<file path="src/rtl/res_station_pool_if.sv">
// Issue, CDB and dispatch signals of res_station_pool.
// master = issue stage / CDB / functional unit side, slave = the station.
interface res_station_pool_if #(
  parameter int DEPTH  = 3,
  parameter int DATA_W = 16,
  parameter int TAG_W  = 3,
  parameter int OP_W   = 3
);
  logic              Issue_valid;
  logic              Issue_ready;
  logic [OP_W-1:0]   Issue_op;
  logic [2:0]        Issue_rd;
  logic [DATA_W-1:0] Issue_Vj;
  logic [DATA_W-1:0] Issue_Vk;
  logic [TAG_W-1:0]  Issue_Qj;
  logic [TAG_W-1:0]  Issue_Qk;
  logic [TAG_W-1:0]  Issue_tag;
  logic              CDB_valid;
  logic [TAG_W-1:0]  CDB_tag;
  logic [DATA_W-1:0] CDB_value;
  logic              Disp_valid;
  logic              Disp_ready;
  logic [OP_W-1:0]   Disp_op;
  logic [DATA_W-1:0] Disp_Vj;
  logic [DATA_W-1:0] Disp_Vk;
  logic [TAG_W-1:0]  Disp_tag;
  logic [2:0]        Disp_rd;
  logic [DEPTH-1:0]  Busy_mask;

  modport master (
    output Issue_valid, Issue_op, Issue_rd, Issue_Vj, Issue_Vk, Issue_Qj, Issue_Qk,
    output CDB_valid, CDB_tag, CDB_value, Disp_ready,
    input  Issue_ready, Issue_tag, Disp_valid, Disp_op, Disp_Vj, Disp_Vk,
    input  Disp_tag, Disp_rd, Busy_mask
  );

  modport slave (
    input  Issue_valid, Issue_op, Issue_rd, Issue_Vj, Issue_Vk, Issue_Qj, Issue_Qk,
    input  CDB_valid, CDB_tag, CDB_value, Disp_ready,
    output Issue_ready, Issue_tag, Disp_valid, Disp_op, Disp_Vj, Disp_Vk,
    output Disp_tag, Disp_rd, Busy_mask
  );
endinterface

</file>
<file path="src/rtl/res_station_pool.sv">
// DEPTH-entry Tomasulo reservation station sharing one functional unit.
// Optional RS_AGE_ORDER_EN: dispatch the oldest READY entry instead of the lowest index.
module res_station_pool #(
  parameter int DEPTH    = 3,
  parameter int DATA_W   = 16,
  parameter int TAG_W    = 3,
  parameter int OP_W     = 3,
  parameter int TAG_BASE = 1
) (
  input logic               Clock,
  input logic               Reset,
  res_station_pool_if.slave bus
);

  localparam int IDX_W = (DEPTH > 1) ? $clog2(DEPTH) : 1;
  localparam logic [DATA_W-1:0] SENTINEL = DATA_W'(16'hFFF0);

  typedef enum logic [1:0] {FREE, WAIT, READY, EXEC} ent_state_e;

  ent_state_e        st_q [DEPTH];
  ent_state_e        st_d [DEPTH];
  logic [OP_W-1:0]   op_q [DEPTH];
  logic [OP_W-1:0]   op_d [DEPTH];
  logic [2:0]        rd_q [DEPTH];
  logic [2:0]        rd_d [DEPTH];
  logic [DATA_W-1:0] vj_q [DEPTH];
  logic [DATA_W-1:0] vj_d [DEPTH];
  logic [DATA_W-1:0] vk_q [DEPTH];
  logic [DATA_W-1:0] vk_d [DEPTH];
  logic [TAG_W-1:0]  qj_q [DEPTH];
  logic [TAG_W-1:0]  qj_d [DEPTH];
  logic [TAG_W-1:0]  qk_q [DEPTH];
  logic [TAG_W-1:0]  qk_d [DEPTH];

  logic              any_free;
  logic [IDX_W-1:0]  free_idx;
  logic              disp_found;
  logic [IDX_W-1:0]  disp_sel;
  logic [DEPTH-1:0]  busy;
  logic              issue_fire;
  logic              disp_fire;
  logic              fwd_j;
  logic              fwd_k;

`ifdef RS_AGE_ORDER_EN
  logic [IDX_W-1:0]  age_q [DEPTH];
  logic [IDX_W-1:0]  age_d [DEPTH];
  logic [IDX_W-1:0]  best_age;
  logic [IDX_W-1:0]  free_age;
  logic              free_hit;
  int unsigned       busy_cnt;
`endif

  function automatic logic [TAG_W-1:0] own_tag(input int unsigned i);
    return TAG_W'(TAG_BASE + i);
  endfunction

  always_ff @(posedge Clock) begin
    if (Reset) begin
      for (int unsigned i = 0; i < DEPTH; i++) begin
        st_q[i] <= FREE;
        op_q[i] <= '0;
        rd_q[i] <= '0;
        vj_q[i] <= SENTINEL;
        vk_q[i] <= SENTINEL;
        qj_q[i] <= '0;
        qk_q[i] <= '0;
`ifdef RS_AGE_ORDER_EN
        age_q[i] <= '0;
`endif
      end
    end else begin
      for (int unsigned i = 0; i < DEPTH; i++) begin
        st_q[i] <= st_d[i];
        op_q[i] <= op_d[i];
        rd_q[i] <= rd_d[i];
        vj_q[i] <= vj_d[i];
        vk_q[i] <= vk_d[i];
        qj_q[i] <= qj_d[i];
        qk_q[i] <= qk_d[i];
`ifdef RS_AGE_ORDER_EN
        age_q[i] <= age_d[i];
`endif
      end
    end
  end

  always_comb begin
    issue_fire = bus.Issue_valid && bus.Issue_ready;
    disp_fire  = disp_found && bus.Disp_ready;
    fwd_j      = (bus.Issue_Qj != '0) && bus.CDB_valid && (bus.Issue_Qj == bus.CDB_tag);
    fwd_k      = (bus.Issue_Qk != '0) && bus.CDB_valid && (bus.Issue_Qk == bus.CDB_tag);
`ifdef RS_AGE_ORDER_EN
    // Ages are ranks among busy entries (0 = oldest); a free closes the gap above it.
    free_hit = 1'b0;
    free_age = '0;
    busy_cnt = 0;
    for (int unsigned i = 0; i < DEPTH; i++) begin
      if (st_q[i] != FREE) busy_cnt++;
      if (st_q[i] == EXEC && bus.CDB_valid && bus.CDB_tag == own_tag(i)) begin
        free_hit = 1'b1;
        free_age = age_q[i];
      end
    end
`endif
    for (int unsigned i = 0; i < DEPTH; i++) begin
      st_d[i] = st_q[i];
      op_d[i] = op_q[i];
      rd_d[i] = rd_q[i];
      vj_d[i] = vj_q[i];
      vk_d[i] = vk_q[i];
      qj_d[i] = qj_q[i];
      qk_d[i] = qk_q[i];
`ifdef RS_AGE_ORDER_EN
      age_d[i] = age_q[i];
      if (st_q[i] != FREE && free_hit && age_q[i] > free_age) age_d[i] = age_q[i] - 1'b1;
`endif
      case (st_q[i])
        FREE: begin
          if (issue_fire && free_idx == IDX_W'(i)) begin
            op_d[i] = bus.Issue_op;
            rd_d[i] = bus.Issue_rd;
            vj_d[i] = fwd_j ? bus.CDB_value : bus.Issue_Vj;
            vk_d[i] = fwd_k ? bus.CDB_value : bus.Issue_Vk;
            qj_d[i] = fwd_j ? '0 : bus.Issue_Qj;
            qk_d[i] = fwd_k ? '0 : bus.Issue_Qk;
            st_d[i] = (qj_d[i] == '0 && qk_d[i] == '0) ? READY : WAIT;
`ifdef RS_AGE_ORDER_EN
            age_d[i] = IDX_W'(busy_cnt - (free_hit ? 1 : 0));
`endif
          end
        end
        WAIT: begin
          if (bus.CDB_valid && qj_q[i] != '0 && qj_q[i] == bus.CDB_tag) begin
            vj_d[i] = bus.CDB_value;
            qj_d[i] = '0;
          end
          if (bus.CDB_valid && qk_q[i] != '0 && qk_q[i] == bus.CDB_tag) begin
            vk_d[i] = bus.CDB_value;
            qk_d[i] = '0;
          end
          if (qj_d[i] == '0 && qk_d[i] == '0) st_d[i] = READY;
        end
        READY: begin
          if (disp_fire && disp_sel == IDX_W'(i)) st_d[i] = EXEC;
        end
        default: begin
          if (bus.CDB_valid && bus.CDB_tag == own_tag(i)) begin
            st_d[i] = FREE;
            op_d[i] = '0;
            rd_d[i] = '0;
            vj_d[i] = SENTINEL;
            vk_d[i] = SENTINEL;
            qj_d[i] = '0;
            qk_d[i] = '0;
`ifdef RS_AGE_ORDER_EN
            age_d[i] = '0;
`endif
          end
        end
      endcase
    end
  end

  always_comb begin
    any_free   = 1'b0;
    free_idx   = '0;
    disp_found = 1'b0;
    disp_sel   = '0;
    busy       = '0;
`ifdef RS_AGE_ORDER_EN
    best_age   = '0;
`endif
    for (int unsigned i = 0; i < DEPTH; i++) begin
      busy[i] = (st_q[i] != FREE);
      if (st_q[i] == FREE && !any_free) begin
        any_free = 1'b1;
        free_idx = IDX_W'(i);
      end
`ifdef RS_AGE_ORDER_EN
      if (st_q[i] == READY && (!disp_found || age_q[i] < best_age)) begin
        disp_found = 1'b1;
        disp_sel   = IDX_W'(i);
        best_age   = age_q[i];
      end
`else
      if (st_q[i] == READY && !disp_found) begin
        disp_found = 1'b1;
        disp_sel   = IDX_W'(i);
      end
`endif
    end
    bus.Busy_mask   = busy;
    bus.Issue_ready = any_free && !Reset;
    bus.Issue_tag   = any_free ? own_tag(32'(free_idx)) : '0;
    bus.Disp_valid  = disp_found;
    if (disp_found) begin
      bus.Disp_op  = op_q[disp_sel];
      bus.Disp_rd  = rd_q[disp_sel];
      bus.Disp_Vj  = vj_q[disp_sel];
      bus.Disp_Vk  = vk_q[disp_sel];
      bus.Disp_tag = own_tag(32'(disp_sel));
    end else begin
      bus.Disp_op  = '0;
      bus.Disp_rd  = '0;
      bus.Disp_Vj  = SENTINEL;
      bus.Disp_Vk  = SENTINEL;
      bus.Disp_tag = '0;
    end
  end

endmodule

</file>
<file path="src/flat_wrapper.sv">
// flat-port wrapper written by rule: the top's interface ports become plain ports
module res_station_pool_flat 
#(
  parameter int DEPTH    = 3,
  parameter int DATA_W   = 16,
  parameter int TAG_W    = 3,
  parameter int OP_W     = 3,
  parameter int TAG_BASE = 1
)
  (Clock, Reset, bus_Issue_valid, bus_Issue_op, bus_Issue_rd, bus_Issue_Vj, bus_Issue_Vk, bus_Issue_Qj, bus_Issue_Qk, bus_CDB_valid, bus_CDB_tag, bus_CDB_value, bus_Disp_ready, bus_Issue_ready, bus_Issue_tag, bus_Disp_valid, bus_Disp_op, bus_Disp_Vj, bus_Disp_Vk, bus_Disp_tag, bus_Disp_rd, bus_Busy_mask);
  res_station_pool_if #(.DEPTH(DEPTH), .DATA_W(DATA_W), .TAG_W(TAG_W), .OP_W(OP_W)) bus_i ();
  input logic Clock;
  input logic Reset;
  input wire logic [$bits(bus_i.Issue_valid)-1:0] bus_Issue_valid;
  input wire logic [$bits(bus_i.Issue_op)-1:0] bus_Issue_op;
  input wire logic [$bits(bus_i.Issue_rd)-1:0] bus_Issue_rd;
  input wire logic [$bits(bus_i.Issue_Vj)-1:0] bus_Issue_Vj;
  input wire logic [$bits(bus_i.Issue_Vk)-1:0] bus_Issue_Vk;
  input wire logic [$bits(bus_i.Issue_Qj)-1:0] bus_Issue_Qj;
  input wire logic [$bits(bus_i.Issue_Qk)-1:0] bus_Issue_Qk;
  input wire logic [$bits(bus_i.CDB_valid)-1:0] bus_CDB_valid;
  input wire logic [$bits(bus_i.CDB_tag)-1:0] bus_CDB_tag;
  input wire logic [$bits(bus_i.CDB_value)-1:0] bus_CDB_value;
  input wire logic [$bits(bus_i.Disp_ready)-1:0] bus_Disp_ready;
  output wire logic [$bits(bus_i.Issue_ready)-1:0] bus_Issue_ready;
  output wire logic [$bits(bus_i.Issue_tag)-1:0] bus_Issue_tag;
  output wire logic [$bits(bus_i.Disp_valid)-1:0] bus_Disp_valid;
  output wire logic [$bits(bus_i.Disp_op)-1:0] bus_Disp_op;
  output wire logic [$bits(bus_i.Disp_Vj)-1:0] bus_Disp_Vj;
  output wire logic [$bits(bus_i.Disp_Vk)-1:0] bus_Disp_Vk;
  output wire logic [$bits(bus_i.Disp_tag)-1:0] bus_Disp_tag;
  output wire logic [$bits(bus_i.Disp_rd)-1:0] bus_Disp_rd;
  output wire logic [$bits(bus_i.Busy_mask)-1:0] bus_Busy_mask;
  assign bus_i.Issue_valid = bus_Issue_valid;
  assign bus_i.Issue_op = bus_Issue_op;
  assign bus_i.Issue_rd = bus_Issue_rd;
  assign bus_i.Issue_Vj = bus_Issue_Vj;
  assign bus_i.Issue_Vk = bus_Issue_Vk;
  assign bus_i.Issue_Qj = bus_Issue_Qj;
  assign bus_i.Issue_Qk = bus_Issue_Qk;
  assign bus_i.CDB_valid = bus_CDB_valid;
  assign bus_i.CDB_tag = bus_CDB_tag;
  assign bus_i.CDB_value = bus_CDB_value;
  assign bus_i.Disp_ready = bus_Disp_ready;
  assign bus_Issue_ready = bus_i.Issue_ready;
  assign bus_Issue_tag = bus_i.Issue_tag;
  assign bus_Disp_valid = bus_i.Disp_valid;
  assign bus_Disp_op = bus_i.Disp_op;
  assign bus_Disp_Vj = bus_i.Disp_Vj;
  assign bus_Disp_Vk = bus_i.Disp_Vk;
  assign bus_Disp_tag = bus_i.Disp_tag;
  assign bus_Disp_rd = bus_i.Disp_rd;
  assign bus_Busy_mask = bus_i.Busy_mask;
  res_station_pool #(.DEPTH(DEPTH), .DATA_W(DATA_W), .TAG_W(TAG_W), .OP_W(OP_W), .TAG_BASE(TAG_BASE)) u_core (.Clock(Clock), .Reset(Reset), .bus(bus_i));
endmodule
</file>
<file path="config.mk">
export PLATFORM = ihp-sg13g2
export DESIGN_NAME = res_station_pool_flat
export DESIGN_NICKNAME = d
export VERILOG_FILES = /design/src/rtl/res_station_pool_if.sv /design/src/rtl/res_station_pool.sv /design/src/flat_wrapper.sv
export SDC_FILE = /design/constraint.sdc
export NUM_CORES = 1
export LEC_CHECK = 0
export ABC_AREA = 1
export BUFFER_PORTS_ARGS = -buffer_cell sg13g2_buf_4
export CAP_MARGIN = 25
export CORE_MARGIN = 20
export CORE_UTILIZATION = 65
export CTS_CLUSTER_DIAMETER = 30
export DETAILED_ROUTE_END_ITERATION = 8
export PLACE_DENSITY_LB_ADDON = 0.3
export SYNTH_ARGS = -nofsm -noshare
export SYNTH_HDL_FRONTEND = slang
export SYNTH_SLANG_ARGS = --single-unit
</file>
<file path="constraint.sdc">
create_clock -name Clock -period 2.1 [get_ports Clock]
set_input_delay 0.21 -clock Clock [delete_from_list [all_inputs] [get_ports Clock]]
set_output_delay 0.21 -clock Clock [all_outputs]
set_load 0.005 [all_outputs]
</file>
# Word level (Yosys, flattened, before mapping)
# Memories as Yosys holds them, arrays and structs flattened.
# Index checks and enable logic that the tools add are counted.
[classes]
add_sub_neg = 2
eq_ne = 54
muxes = 132
bitwise_logic = 21
reduce_logical = 77
[op_table]
columns = ["cell", "n"]
rows = [
  ["$mux W16", 28],
  ["$pmux W16 S3", 6],
  ["$mux W3", 54],
  ["$pmux W3 S3", 6],
  ["$logic_and A1 B1 Y1", 36],
  ["$mux W2", 18],
  ["$pmux W3 S2", 6],
  ["$ne A2 B2 Y1 const B", 15],
  ["$reduce_and A5 Y1", 6],
  ["$eq A3 B3 Y1", 8],
  ["$logic_not A3 Y1", 8],
  ["$ne A4 B4 Y1 const B", 6],
  ["$reduce_bool A3 Y1", 8],
  ["$or A1 B1 Y1", 21],
  ["$pmux W2 S3", 3],
  ["$reduce_and A4 Y1", 3],
  ["$mux W1", 11],
  ["$eq A2 B1 Y1 const B", 5],
  ["$eq A2 B2 Y1 const B", 5],
  ["$logic_not A2 Y1", 5],
  ["$ne A1 B1 Y1 const B", 9],
  ["$ne A3 B3 Y1 const B", 3],
  ["$add A1 B2 Y3 const A", 2],
  ["$eq A3 B2 Y1 const B", 2],
  ["4 further kinds", 12],
]
[totals]
reg_bits = 0
ram_bits = 138
in_bits = 68
out_inout_bits = 49
mem_count = 7
[mem_list]
columns = ["memory", "depth", "word_bits", "rd", "rd_clocked_by_memory_dff", "write_ports", "line", "source"]
rows = [
  ["u_core.vj_q", 3, 16, 1, 0, 3, "res_station_pool.sv:26", "logic [DATA_W-1:0] vj_q [DEPTH];"],
  ["u_core.vk_q", 3, 16, 1, 0, 3, "res_station_pool.sv:28", "logic [DATA_W-1:0] vk_q [DEPTH];"],
  ["u_core.op_q", 3, 3, 1, 0, 3, "res_station_pool.sv:22", "logic [OP_W-1:0] op_q [DEPTH];"],
  ["u_core.qj_q", 3, 3, 3, 0, 3, "res_station_pool.sv:30", "logic [TAG_W-1:0] qj_q [DEPTH];"],
  ["u_core.qk_q", 3, 3, 3, 0, 3, "res_station_pool.sv:32", "logic [TAG_W-1:0] qk_q [DEPTH];"],
  ["u_core.rd_q", 3, 3, 1, 0, 3, "res_station_pool.sv:24", "logic [2:0] rd_q [DEPTH];"],
  ["+1 memories", "--", "--", "--", "--", "--", "--", ""],
]

# Depth between registers and ports, before layout
# Gate-level depths: netlist of run 1.
# An unclocked memory read counts as a cell.
[logic_depth]
ltp_word = 15
mapped_depth = 15

# Least setup slack after synthesis of run 1
# OpenSTA, ideal clock, no wires.
[synth_path]
kind = "register to register"
from = "memory u_core.st_q[0][4] (netlist name)"
to = "memory u_core.vk_q[1][10]"
arrival_time_ns = 1.244
t_required_ns = 1.982
slack_ns = 0.738
stages_incl_launch_ff = 16
path_buffers = 4
path_cell_list = "dfrbpq_1 > buf_8 > nor2_2 > buf_8 > inv_8 > nand2_2 > nand4_1 > nand2_1 > nand2b_2 > nor2_2 > a21oi_1 > buf_4 > buf_4 > nor2_1 > nor2b_2 > nor2b_1"
[synth_lines]
columns = ["item", "line", "source"]
rows = [
  ["from (decl)", "res_station_pool.sv:20", "ent_state_e st_q [DEPTH];"],
  ["to (decl)", "res_station_pool.sv:28", ""],
]

==> results of run 1 <==
==> synth_stat cells <==
library cell | number | area share, %
nand4_1 | 8 | 0.50
tiehi | 1 | 0.042
dfrbpq_1 | 138 | 39
xor2_1 | 8 | 0.67
buf_8 | 11 | 1.5
buf_1 | 40 | 1.7
nand2b_2 | 1 | 0.084
nor2b_2 | 52 | 3.8
a21oi_2 | 2 | 0.17
a21o_1 | 3 | 0.22
buf_4 | 16 | 1.3
nand2_1 | 316 | 13
o21ai_1 | 95 | 5.0
xnor2_1 | 3 | 0.25
inv_1 | 132 | 4.2
tielo | 1 | 0.042
and2_1 | 7 | 0.37
a21oi_1 | 66 | 3.5
inv_8 | 1 | 0.11
nor3_1 | 5 | 0.26
nand3_1 | 65 | 3.4
nor4_1 | 1 | 0.063
nand2_2 | 13 | 0.82
buf_2 | 16 | 0.84
inv_2 | 4 | 0.17
nor2b_1 | 99 | 5.2
nand2b_1 | 33 | 1.7
nand3b_1 | 2 | 0.15
a221oi_1 | 22 | 1.8
and3_1 | 11 | 0.81
nor2_1 | 170 | 7.1
nor2_2 | 8 | 0.50
nor3_2 | 1 | 0.095
a22oi_1 | 17 | 1.1
==> timing repair <==
item / CTS / global route
cloned: 0 / 0
endpoints found under the setup margin: 25 / 31
pin swaps: 0 / 2
setup buffers: 0 / 2
resized for setup: 3 / 9
==> worst min path at each step <==
| stage | startpoint | end | slack, ps | depth (start not counted) |
|---|---|---|---|---|
| CTS | bus_Issue_rd[2] | u_core.rd_q[2][2]$_SDFFCE_PN0P_ | 4 | 3 |
| floorplan | u_core.op_q[2][0]$_SDFFCE_PN0P_ | u_core.op_q[2][0]$_SDFFCE_PN0P_ | 270 | 2 |
| detailed placement | u_core.rd_q[2][0]$_SDFFCE_PN0P_ | u_core.rd_q[2][0]$_SDFFCE_PN0P_ | 290 | 2 |
| finish | bus_Issue_rd[2] | u_core.rd_q[2][2]$_SDFFCE_PN0P_ | 20 | 3 |
| global route | bus_Issue_rd[1] | u_core.rd_q[2][1]$_SDFFCE_PN0P_ | 4 | 3 |
| global placement | u_core.rd_q[0][0]$_SDFFCE_PN0P_ | u_core.rd_q[0][0]$_SDFFCE_PN0P_ | 280 | 2 |
==> metal layers <==
layer / part of all wire [%] / routed length [µm] / vias up / global-route usage (%)
Metal5: 0.26 / 113 / - / 0
Metal2: 48 / 20400 / 4514 / 32.8
Metal3: 45 / 19400 / 527 / 22.5
Metal4: 6.8 / 2920 / 16 / 0.469
Metal1: - / - / 4967 / -
==> stage by stage <==
step	setup WS, ps	cells	util [%]	hold slack, ps
after floorplan	738	1506	-	271
after global placement	281	1648	77.0	282
after detailed placement	249	1648	77.0	286
after CTS	18.3	1707	83.1	3.83
after global routing	-1.47	1709	83.2	3.80
final	112	1709	83.2	18.9
==> power by group through the flow <==
stage                     Clock [mW]  Sequential, mW  Combinational [mW]
after floorplan                    0            5.20                3.90
after global placement             0            5.29                5.24
after detailed placement           0            5.33                5.37
after CTS                       3.26            5.32                5.49
after global routing            3.40            5.39                6.13
final                           3.27            5.34                5.64
==> state kept, by name (all words and copies together), names as in the netlist <==
| name | count |
|---|---|
| u_core.op_q | 9 |
| u_core.rd_q | 9 |
| u_core.qk_q | 9 |
| u_core.qj_q | 9 |
| u_core.st_q | 6 |
| u_core.vj_q | 48 |
| u_core.vk_q | 48 |
==> logic make-up (layout without fill, tap and decap cells) <==
family | count (synthesis) | after routing
compound gates | 205 | 205
xor+xnor | 11 | 11
buf+inv | 220 | 423
flops | 138 | 138
other cells | 2 | 140
simple gates | 792 | 792
==> tightest hold or removal path: stages <==
cell and delay [ps]:
buf_4 60, nand4_1 40, nand2_1 40
==> layout make-up <==
type	count	area share, %
Clock buffer	49	7.00
Sequential cell	138	31.5
Timing Repair Buffer	227	12.0
Clock inverter	10	0.253
Inverter	137	3.60
Tie cell	140	4.73
Multi-Input combinational cell	1008	41.0
==> flow_summary.json, run 1 <==
{
  "drv_fanout": 1,
  "grt-ovfl-total": 0,
  "viasPerCell": 5.87,
  "grt_pass1_wl_um": 65600,
  "maxClockFrequency_mhz": 503,
  "worstSetupStartpointType": "flip-flop",
  "layout_min_cycle_time_ps": 1990,
  "die_y_um": 203,
  "hold_buffers": 0,
  "placed_area_um2": 19900,
  "syn-instance-count": 1368,
  "setup_viol": 0,
  "synth.avg_cell_area_um2": 12.6,
  "clock_path_buffers": 3,
  "critPathMaxFanout": 8,
  "synth_comb_area_leader": "simple AND/OR/NAND/NOR gates",
  "ant_nets": 0,
  "drtIter0Drc": 746,
  "tritoncts": "built",
  "gp_congestion": 0.579,
  "netlist_area_um2": 17300,
  "slew_headroom_pct": 83.0,
  "p_sw_share_pct": 33.0,
  "synth-compound-area-share_pct": 11.8,
  "ys_ff_latch": 138,
  "reg2reg_slack_ps": 110,
  "final_common_cell": "nand2_1",
  "fin_tns_setup_ps": 0,
  "critPathMostFrequentCell": "nand3_1",
  "drv_cap": 0,
  "finalCritPeriodShare_pct": 94.7,
  "grt_pass1_vias": 9967,
  "yosysSeqAreaShare_pct": 39.2,
  "synth.area.mux_share_pct": 0,
  "hold_violations": 0,
  "clockRootBuffer": "buf_8",
  "arrival_ps": 2230,
  "worstMarginPinSlew_ps": 427,
  "yosys.cell_types.count": 34,
  "synth_simple_gate_area_share_pct": 38.3,
  "maxSlewViolCount": 0,
  "synth_xor_xnor_area_share_pct": 0.925,
  "status": "finished, violations left",
  "cp.depth": 10,
  "p_sw_mw": 4.70,
  "fp.dieW_um": 203,
  "clkSinkCount": 138,
  "rr_worst_depth": 10,
  "grt_start_max_net_pins": 17,
  "seq_area_um2": 6760,
  "cp-end-kind": "flip-flop",
  "leakage_nw": 440,
  "n_tap_cell": 0,
  "syn_to_final_growth_pct": 24.5,
  "ioPinCount": 117,
  "first_pass_iters": 5,
  "initial_utilization_pct": 66.8,
  "antenna_found_initial": 0,
  "vias": 10000,
  "row_count": 42,
  "num-fill-cells": 1025,
  "hold_path.class": "input port to flip-flop",
  "cp-endpoint": "u_core.vk_q[1][0]$_SDFFCE_PN0P_",
  "clock_power_share_pct": 23.0,
  "hpwl_um": 32900,
  "drive_gt1_share_pct": 16.0,
  "failed_checks": "fanout limit",
  "power_density_nw_per_um2": 663,
  "drt_wl_total_um": 42900,
  "mostFrequentLayoutCells": "nand2_1, nor2_1, dfrbpq_1, tiehi, inv_1",
  "p_int_mw": 9.54,
  "clock_latency_ps": 370,
  "yosys_warnings": 8,
  "power_mw": 14.2,
  "fin_nets": 1769,
  "skew_ps": 8.05,
  "p_comb_share_pct": 39.6,
  "critPathLaunch": "u_core.st_q[0][5]$_SDFFE_PP0P_",
  "cpLargestDelayFamily": "simple AND/OR/NAND/NOR gates",
  "p_seq_share_pct": 37.5,
  "critPathMaxStageDelay_ps": 250,
  "grt_usage_pct": 13.6,
  "cts_buffers": 49,
  "criticalPathCategory": "flip-flop to flip-flop",
  "clk_pin_slew_ps": 30,
  "die_area_um2": 41200,
  "slowest_stage": "nor2_2",
  "rr_endpoint": "u_core.vk_q[1][0]$_SDFFCE_PN0P_",
  "drcViolationCount": 0,
  "cp.required_ps": 2340,
  "crit_buf_inv": 1,
  "vdd_drop_max_v": 0.0126,
  "multiInputGateArea_um2": 8810,
  "cts_max_level": 5,
  "stdcell_area_um2": 21500,
  "r2r_start": "u_core.st_q[0][5]$_SDFFE_PP0P_",
  "cp_cell_sequence": "nor2_2 -> nand4_1 -> nand2_2 -> nand3_1 -> nor2b_2 -> nor2b_1 -> a21oi_1 -> buf_1 -> nand3_1 -> nand2_1",
  "port_buffers": 114,
  "coreArea_um2": 25800,
  "diodes": 0,
  "avgRoutedWirePerCell_um": 25.1
}
No activity file was read; power rests on OpenSTA's default activity.
==> inputs of run 2 (changes only) <==
ABC_AREA = not set   (was 1)
CORE_MARGIN = 17   (was 20)
CORE_UTILIZATION = 64   (was 65)
==> flow_summary.json, run 2 <==
{
  "grt_pass1_vias": 8094,
  "slew_headroom_pct": 77.4,
  "ant_nets": 0,
  "fin_ws_ps": 118,
  "mostFrequentLayoutCells": "dfrbpq_1, tiehi, inv_1",
  "antenna_found_initial": 0,
  "yosys-top-cells-count": "dfrbpq_1, a22oi_1, inv_1",
  "finalCritPeriodShare_pct": 94.4,
  "yosysSeqAreaShare_pct": 42.9,
  "dr_wl_metal3_um": 15700,
  "drv_fanout": 1,
  "worstMarginPinSlew_ps": 566,
  "fin_tns_setup_ps": 0,
  "hold_violations": 0,
  "drcViolationCount": 0,
  "grt_usage_pct": 13.4,
  "whs_ps": 30.2,
  "drv_cap": 0,
  "viasPerCell": 6.38,
  "clock_latency_ps": 370,
  "p_seq_share_pct": 43.1,
  "wl_metal4_um": 2960,
  "clock_power_share_pct": 34.2,
  "clockRootBuffer": "buf_8",
  "synth_most_common_cell": "dfrbpq_1",
  "skew_ps": 7.33,
  "arrival_ps": 1770,
  "n_tap_cell": 0,
  "clkSinkCount": 138,
  "cts_max_level": 5,
  "maxClockFrequency_mhz": 505,
  "grt-ovfl-total": 0,
  "critPathMaxFanout": 8,
  "die_area_um2": 36500,
  "hold_path.class": "input port to flip-flop",
  "fp.dieW_um": 191,
  "synth_ff_type": "dfrbpq_1",
  "netlist_area_um2": 15800,
  "p_sw_mw": 2.38,
  "fin_util_pct": 80.1,
  "synth_top_area_cell": "dfrbpq_1",
  "syn-instance-count": 980,
  "ioPinCount": 117,
  "vias": 8217,
  "fin_nets": 1348,
  "initial_utilization_pct": 65.0,
  "reg.largest.list": "u_core.vj_q: 48 flops, u_core.vk_q: 48 flops",
  "p_comb_share_pct": 22.7,
  "layout_min_cycle_time_ps": 1980,
  "yosys_warnings": 8,
  "p_int_mw": 7.20,
  "drtIter0Drc": 594,
  "clk_pin_slew_ps": 30,
  "status": "finished, violations left",
  "cp-end-kind": "primary output",
  "fin_cells": 1288,
  "failed_checks": "fanout limit",
  "coreArea_um2": 24300,
  "synth_top_area_share_pct": 42.9,
  "clock_path_buffers": 3,
  "power_density_nw_per_um2": 493,
  "synth.avg_cell_area_um2": 16.1,
  "p_sw_share_pct": 24.8,
  "port_buffers": 114,
  "maxSlewViolCount": 0,
  "worstSetupStartpointType": "flip-flop",
  "diodes": 0,
  "first_pass_iters": 5,
  "avgRoutedWirePerCell_um": 28.6,
  "gp_congestion": 0.513,
  "cts_buffers": 49,
  "yosys.cell_types.count": 38,
  "vdd_drop_max_v": 0.0204,
  "grt_setup_unrepaired": "no",
  "die_y_um": 191,
  "row_count": 41,
  "leakage_nw": 464,
  "dp_slack_ps": 349,
  "tritoncts": "built",
  "grt_start_max_net_pins": 17,
  "drt_wl_total_um": 36800,
  "cp.required_ps": 1890,
  "criticalPathCategory": "flip-flop to primary output",
  "wirelength_metal2_um": 18100,
  "place_inst": 1228,
  "grt_pass1_wl_um": 56500,
  "ys_ff_latch": 138,
  "synth.area.top_cells": "dfrbpq_1, mux2_1, a22oi_1, inv_1, nand2_1",
  "top_layer": "Metal5",
  "drive_gt1_share_pct": 15.4,
  "syn_to_final_growth_pct": 23.2,
  "setup_viol": 0,
  "hpwl_um": 27100
}
==> run 2: cell types whose count changed in the layout (fill, tap and decap cells not counted), sizes merged, moves of 29 or more <==
| cell | previous run | this run |
|---|---|---|
| nor2b | 151 | 7 |
| a22oi | 17 | 130 |
| a21o | 3 | 41 |
| nand2 | 329 | 76 |
| nor2 | 178 | 34 |
| o21ai | 95 | 50 |
| a21oi | 68 | 39 |
| mux2 | 0 | 87 |
| nand3 | 65 | 11 |
==> run 2: power by group through the flow <==
stage | logic (mW) | clock network [mW] | registers, mW
finish | 2.18 | 3.27 | 4.13
global route | 2.36 | 3.39 | 4.16
CTS | 2.13 | 3.27 | 4.13
detailed placement | 2.09 | 0 | 4.15
global placement | 2.05 | 0 | 4.14
floorplan | 1.65 | 0 | 4.09
==> run 2: worst paths after layout <==
| check | startpoint | to | slack [ps] | cells after the start |
|---|---|---|---|---|
| worst max-delay path | u_core.st_q[0][4]$_SDFFE_PP0P_ | bus_Disp_Vj[3] | 120 | 8 |
| worst min-delay path | bus_Issue_Qk[2] | u_core.qk_q[0][2]$_SDFFE_PP0P_ | 30 | 3 |
| worst max register to register | u_core.st_q[0][4]$_SDFFE_PP0P_ | u_core.vk_q[2][8]$_SDFFCE_PN1P_ | 410 | 6 |
| worst min register to register | u_core.vj_q[0][14]$_SDFFCE_PN1P_ | u_core.vj_q[0][14]$_SDFFCE_PN1P_ | 290 | 2 |
==> run 2: per-stage QoR <==
step	power, mW	cell area (µm²)
final	9.58	19400
after global routing	9.91	19400
after CTS	9.53	19400
after detailed placement	6.24	17800
after global placement	6.19	17800
after floorplan	5.73	16800
==> run 2: layout make-up <==
class	count	area, µm²
sequential	138	6760
fill	918	4820
clock inverter	10	54.4
clock buffer	49	1500
timing repair buffer	202	2330
tie	140	1020
multi-input combinational	620	7060
inverter	129	706
==> run 2: logic make-up after synthesis <==
kind of cell,count (synthesis),synth area share [%]
mux,87,10.0
buf+inv,220,12.3
compound gates,296,21.0
simple gates,217,11.9
xor+xnor,20,1.84
other cells,2,0.0921
flops,138,42.9
==> run 2: per-layer routing <==
metal | vias up | global-route usage (%)
Metal4 | 7 | 1.34
Metal2 | 3743 | 33.5
Metal3 | 472 | 20.5
Metal1 | 3995 | -
Metal5 | - | 0
==> run 2: timing repair <==
item	4_1_cts	5_1_grt
hold buffers	1	0
setup buffers	0	0
pin swaps	0	0
endpoints found under the setup margin	1	25
endpoints found under the hold margin	1	0
gates resized for setup	2	9
==> run 2: worst max-delay path, cell delays in order, from the launching register on <==
cell and delay (ps):
dfrbpq_1 250, inv_1 150, nand2_2 120, nor2_1 120, buf_1 200, buf_2 190
a221oi_1 110, a21oi_1 130, buf_4 130
==> inputs of run 3 (changes only) <==
ABC_AREA = 1   (was not set)
CORE_UTILIZATION = 65   (was 64)
==> flow_summary.json, run 3 (same netlist as run 1, synthesis figures left out) <==
{
  "fin_tns_setup_ps": 0,
  "die_area_um2": 38800,
  "critPathMaxFanout": 8,
  "worstSetupStartpointType": "flip-flop",
  "p_comb_share_pct": 39.7,
  "syn_to_final_growth_pct": 24.9,
  "grt_pass1_wl_um": 67800,
  "grt_setup_unrepaired": "no",
  "cts_buffers": 49,
  "antenna_found_initial": 0,
  "fin_nets": 1777,
  "grt_usage_pct": 15.1,
  "maxClockFrequency_mhz": 498,
  "worstMarginPinSlew_ps": 422,
  "hpwl_um": 33100,
  "fp.dieW_um": 197,
  "leakage_nw": 433,
  "drt_wl_total_um": 44000,
  "vdd_drop_max_v": 0.0106,
  "first_pass_iters": 5,
  "drive_gt1_share_pct": 15.7,
  "grt_use_metal3_pct": 23.9,
  "layout_min_cycle_time_ps": 2010,
  "drv_fanout": 1,
  "port_buffers": 114,
  "hold_violations": 0,
  "cp_cell_sequence": "nor2_2 -> nand4_1 -> nand2_2 -> nand3_1 -> nor2b_2 -> nor2b_1 -> nand2_2 -> nand3_1 -> buf_1 -> nor2b_1 -> nor2b_1",
  "drv_cap": 0,
  "critPathMostFrequentCell": "nor2b_1",
  "drcViolationCount": 0,
  "clock_latency_ps": 370,
  "clock_path_buffers": 3,
  "criticalPathCategory": "flip-flop to flip-flop",
  "finalCritPeriodShare_pct": 95.5,
  "setup_viol": 0,
  "slowest_stage": "nand3_1",
  "grt_util_metal2_pct": 37.2,
  "ant_nets": 0,
  "failed_checks": "fanout limit",
  "cts_max_level": 5,
  "hold_path.class": "input port to flip-flop",
  "metal4_usage_pct": 0.741,
  "die_y_um": 197,
  "clockRootBuffer": "buf_8",
  "final_common_cell": "nand2_1",
  "diodes": 0,
  "gp_congestion": 0.542,
  "slew_headroom_pct": 83.2,
  "ioPinCount": 117,
  "grt_start_max_net_pins": 17,
  "clock_power_share_pct": 23.0,
  "initial_utilization_pct": 67.0,
  "mostFrequentLayoutCells": "nand2_1, nor2_1, inv_1",
  "critPathMaxStageDelay_ps": 290,
  "arrival_ps": 2250,
  "reg.largest.list": "u_core.vj_q: 48 flops, u_core.vk_q: 48 flops",
  "p_seq_share_pct": 37.3,
  "skew_ps": 10.8,
  "viasPerCell": 5.99,
  "p_int_mw": 9.53,
  "power_density_nw_per_um2": 662,
  "vias": 10300,
  "p_sw_mw": 4.75,
  "grt_pass1_vias": 10100,
  "status": "finished, violations left",
  "clkSinkCount": 138,
  "drtIter0Drc": 929,
  "cp-end-kind": "flip-flop",
  "maxSlewViolCount": 0,
  "fin_util_pct": 83.7,
  "tritoncts": "built",
  "grt-ovfl-total": 0,
  "n_tap_cell": 0,
  "coreArea_um2": 25800,
  "row_count": 42,
  "clk_pin_slew_ps": 30,
  "cp.required_ps": 2350,
  "grt_busiest_layer": "Metal2",
  "p_sw_share_pct": 33.3,
  "avgRoutedWirePerCell_um": 25.6
}
## run 3: cell count changes in the layout (fill, tap and decap cells not counted), sizes merged, moves of 10 or more
cell and change:
buf +31, or2 -10, nand3 +54, a21oi +29, mux2 -87, xnor2 -16
nor2b +144, a221oi -14, a22oi -113, a21o -38, nor2 +144, o21ai +45
nand2 +253
## run 3: what timing repair did
item	in CTS	in global routing
pin swaps	0	2
hold buffers	3	0
resized for setup	3	6
setup buffers	0	2
setup endpoints to repair	21	34
endpoints found under the hold margin	3	0
## run 3: critical path: cells and delay by family, from the launching register on
kind | cells | cell delay [ps]
and+or+nand+nor | 10 | 1430
DFF | 1 | 220
buffers and inverters | 1 | 230
## run 3: through the flow
stage / hold WS (ps) / cell area [µm²] / std cells / power (mW) / setup WS (ps)
after global routing: 8.23 / 21600 / 1717 / 14.9 / 2.34
after CTS: 0.596 / 21500 / 1715 / 14.1 / 19.6
final: 27.3 / 21600 / 1717 / 14.3 / 93.7
after global placement: 281 / 19900 / 1653 / 10.5 / 282
after floorplan: 271 / 18300 / 1506 / 9.10 / 738
after detailed placement: 284 / 19900 / 1653 / 10.7 / 245
## run 3: final cells by class
| cell class | instances | area, µm² |
|---|---|---|
| clock buffers | 49 | 1500 |
| clock inverters | 10 | 54.4 |
| fillers | 1017 | 4190 |
| inverters | 137 | 769 |
| multi-input cells | 1008 | 8810 |
| flip-flops and latches | 138 | 6760 |
| tie cells | 140 | 1020 |
| repair buffers | 235 | 2660 |
## run 3: layer usage
metal / part of all wire [%] / wire length [µm]
Metal4: 7.8 / 3420
Metal3: 45 / 19700
Metal2: 47 / 20700
Metal5: 0.23 / 100
## run 3: worst paths after layout
path	startpoint	end	slack, ps	cells past startpoint
hold / removal	bus_Issue_op[0]	u_core.op_q[2][0]$_SDFFCE_PN0P_	30	3
hold reg to reg	u_core.vj_q[2][2]$_SDFFCE_PN0P_	u_core.vj_q[2][2]$_SDFFCE_PN0P_	290	2
setup / recovery	u_core.st_q[0][5]$_SDFFE_PP0P_	u_core.vk_q[2][5]$_SDFFCE_PN1P_	90	11
setup reg to reg	u_core.st_q[0][5]$_SDFFE_PP0P_	u_core.vk_q[2][5]$_SDFFCE_PN1P_	90	11
## run 3: power groups by stage
stage	Combinational (mW)	Clock [mW]	Sequential, mW
3_3_place_gp	5.23	0	5.28
5_1_grt	6.14	3.41	5.38
2_1_floorplan	3.90	0	5.20
4_1_cts	5.52	3.28	5.32
6_report	5.67	3.28	5.32
3_5_place_dp	5.37	0	5.32
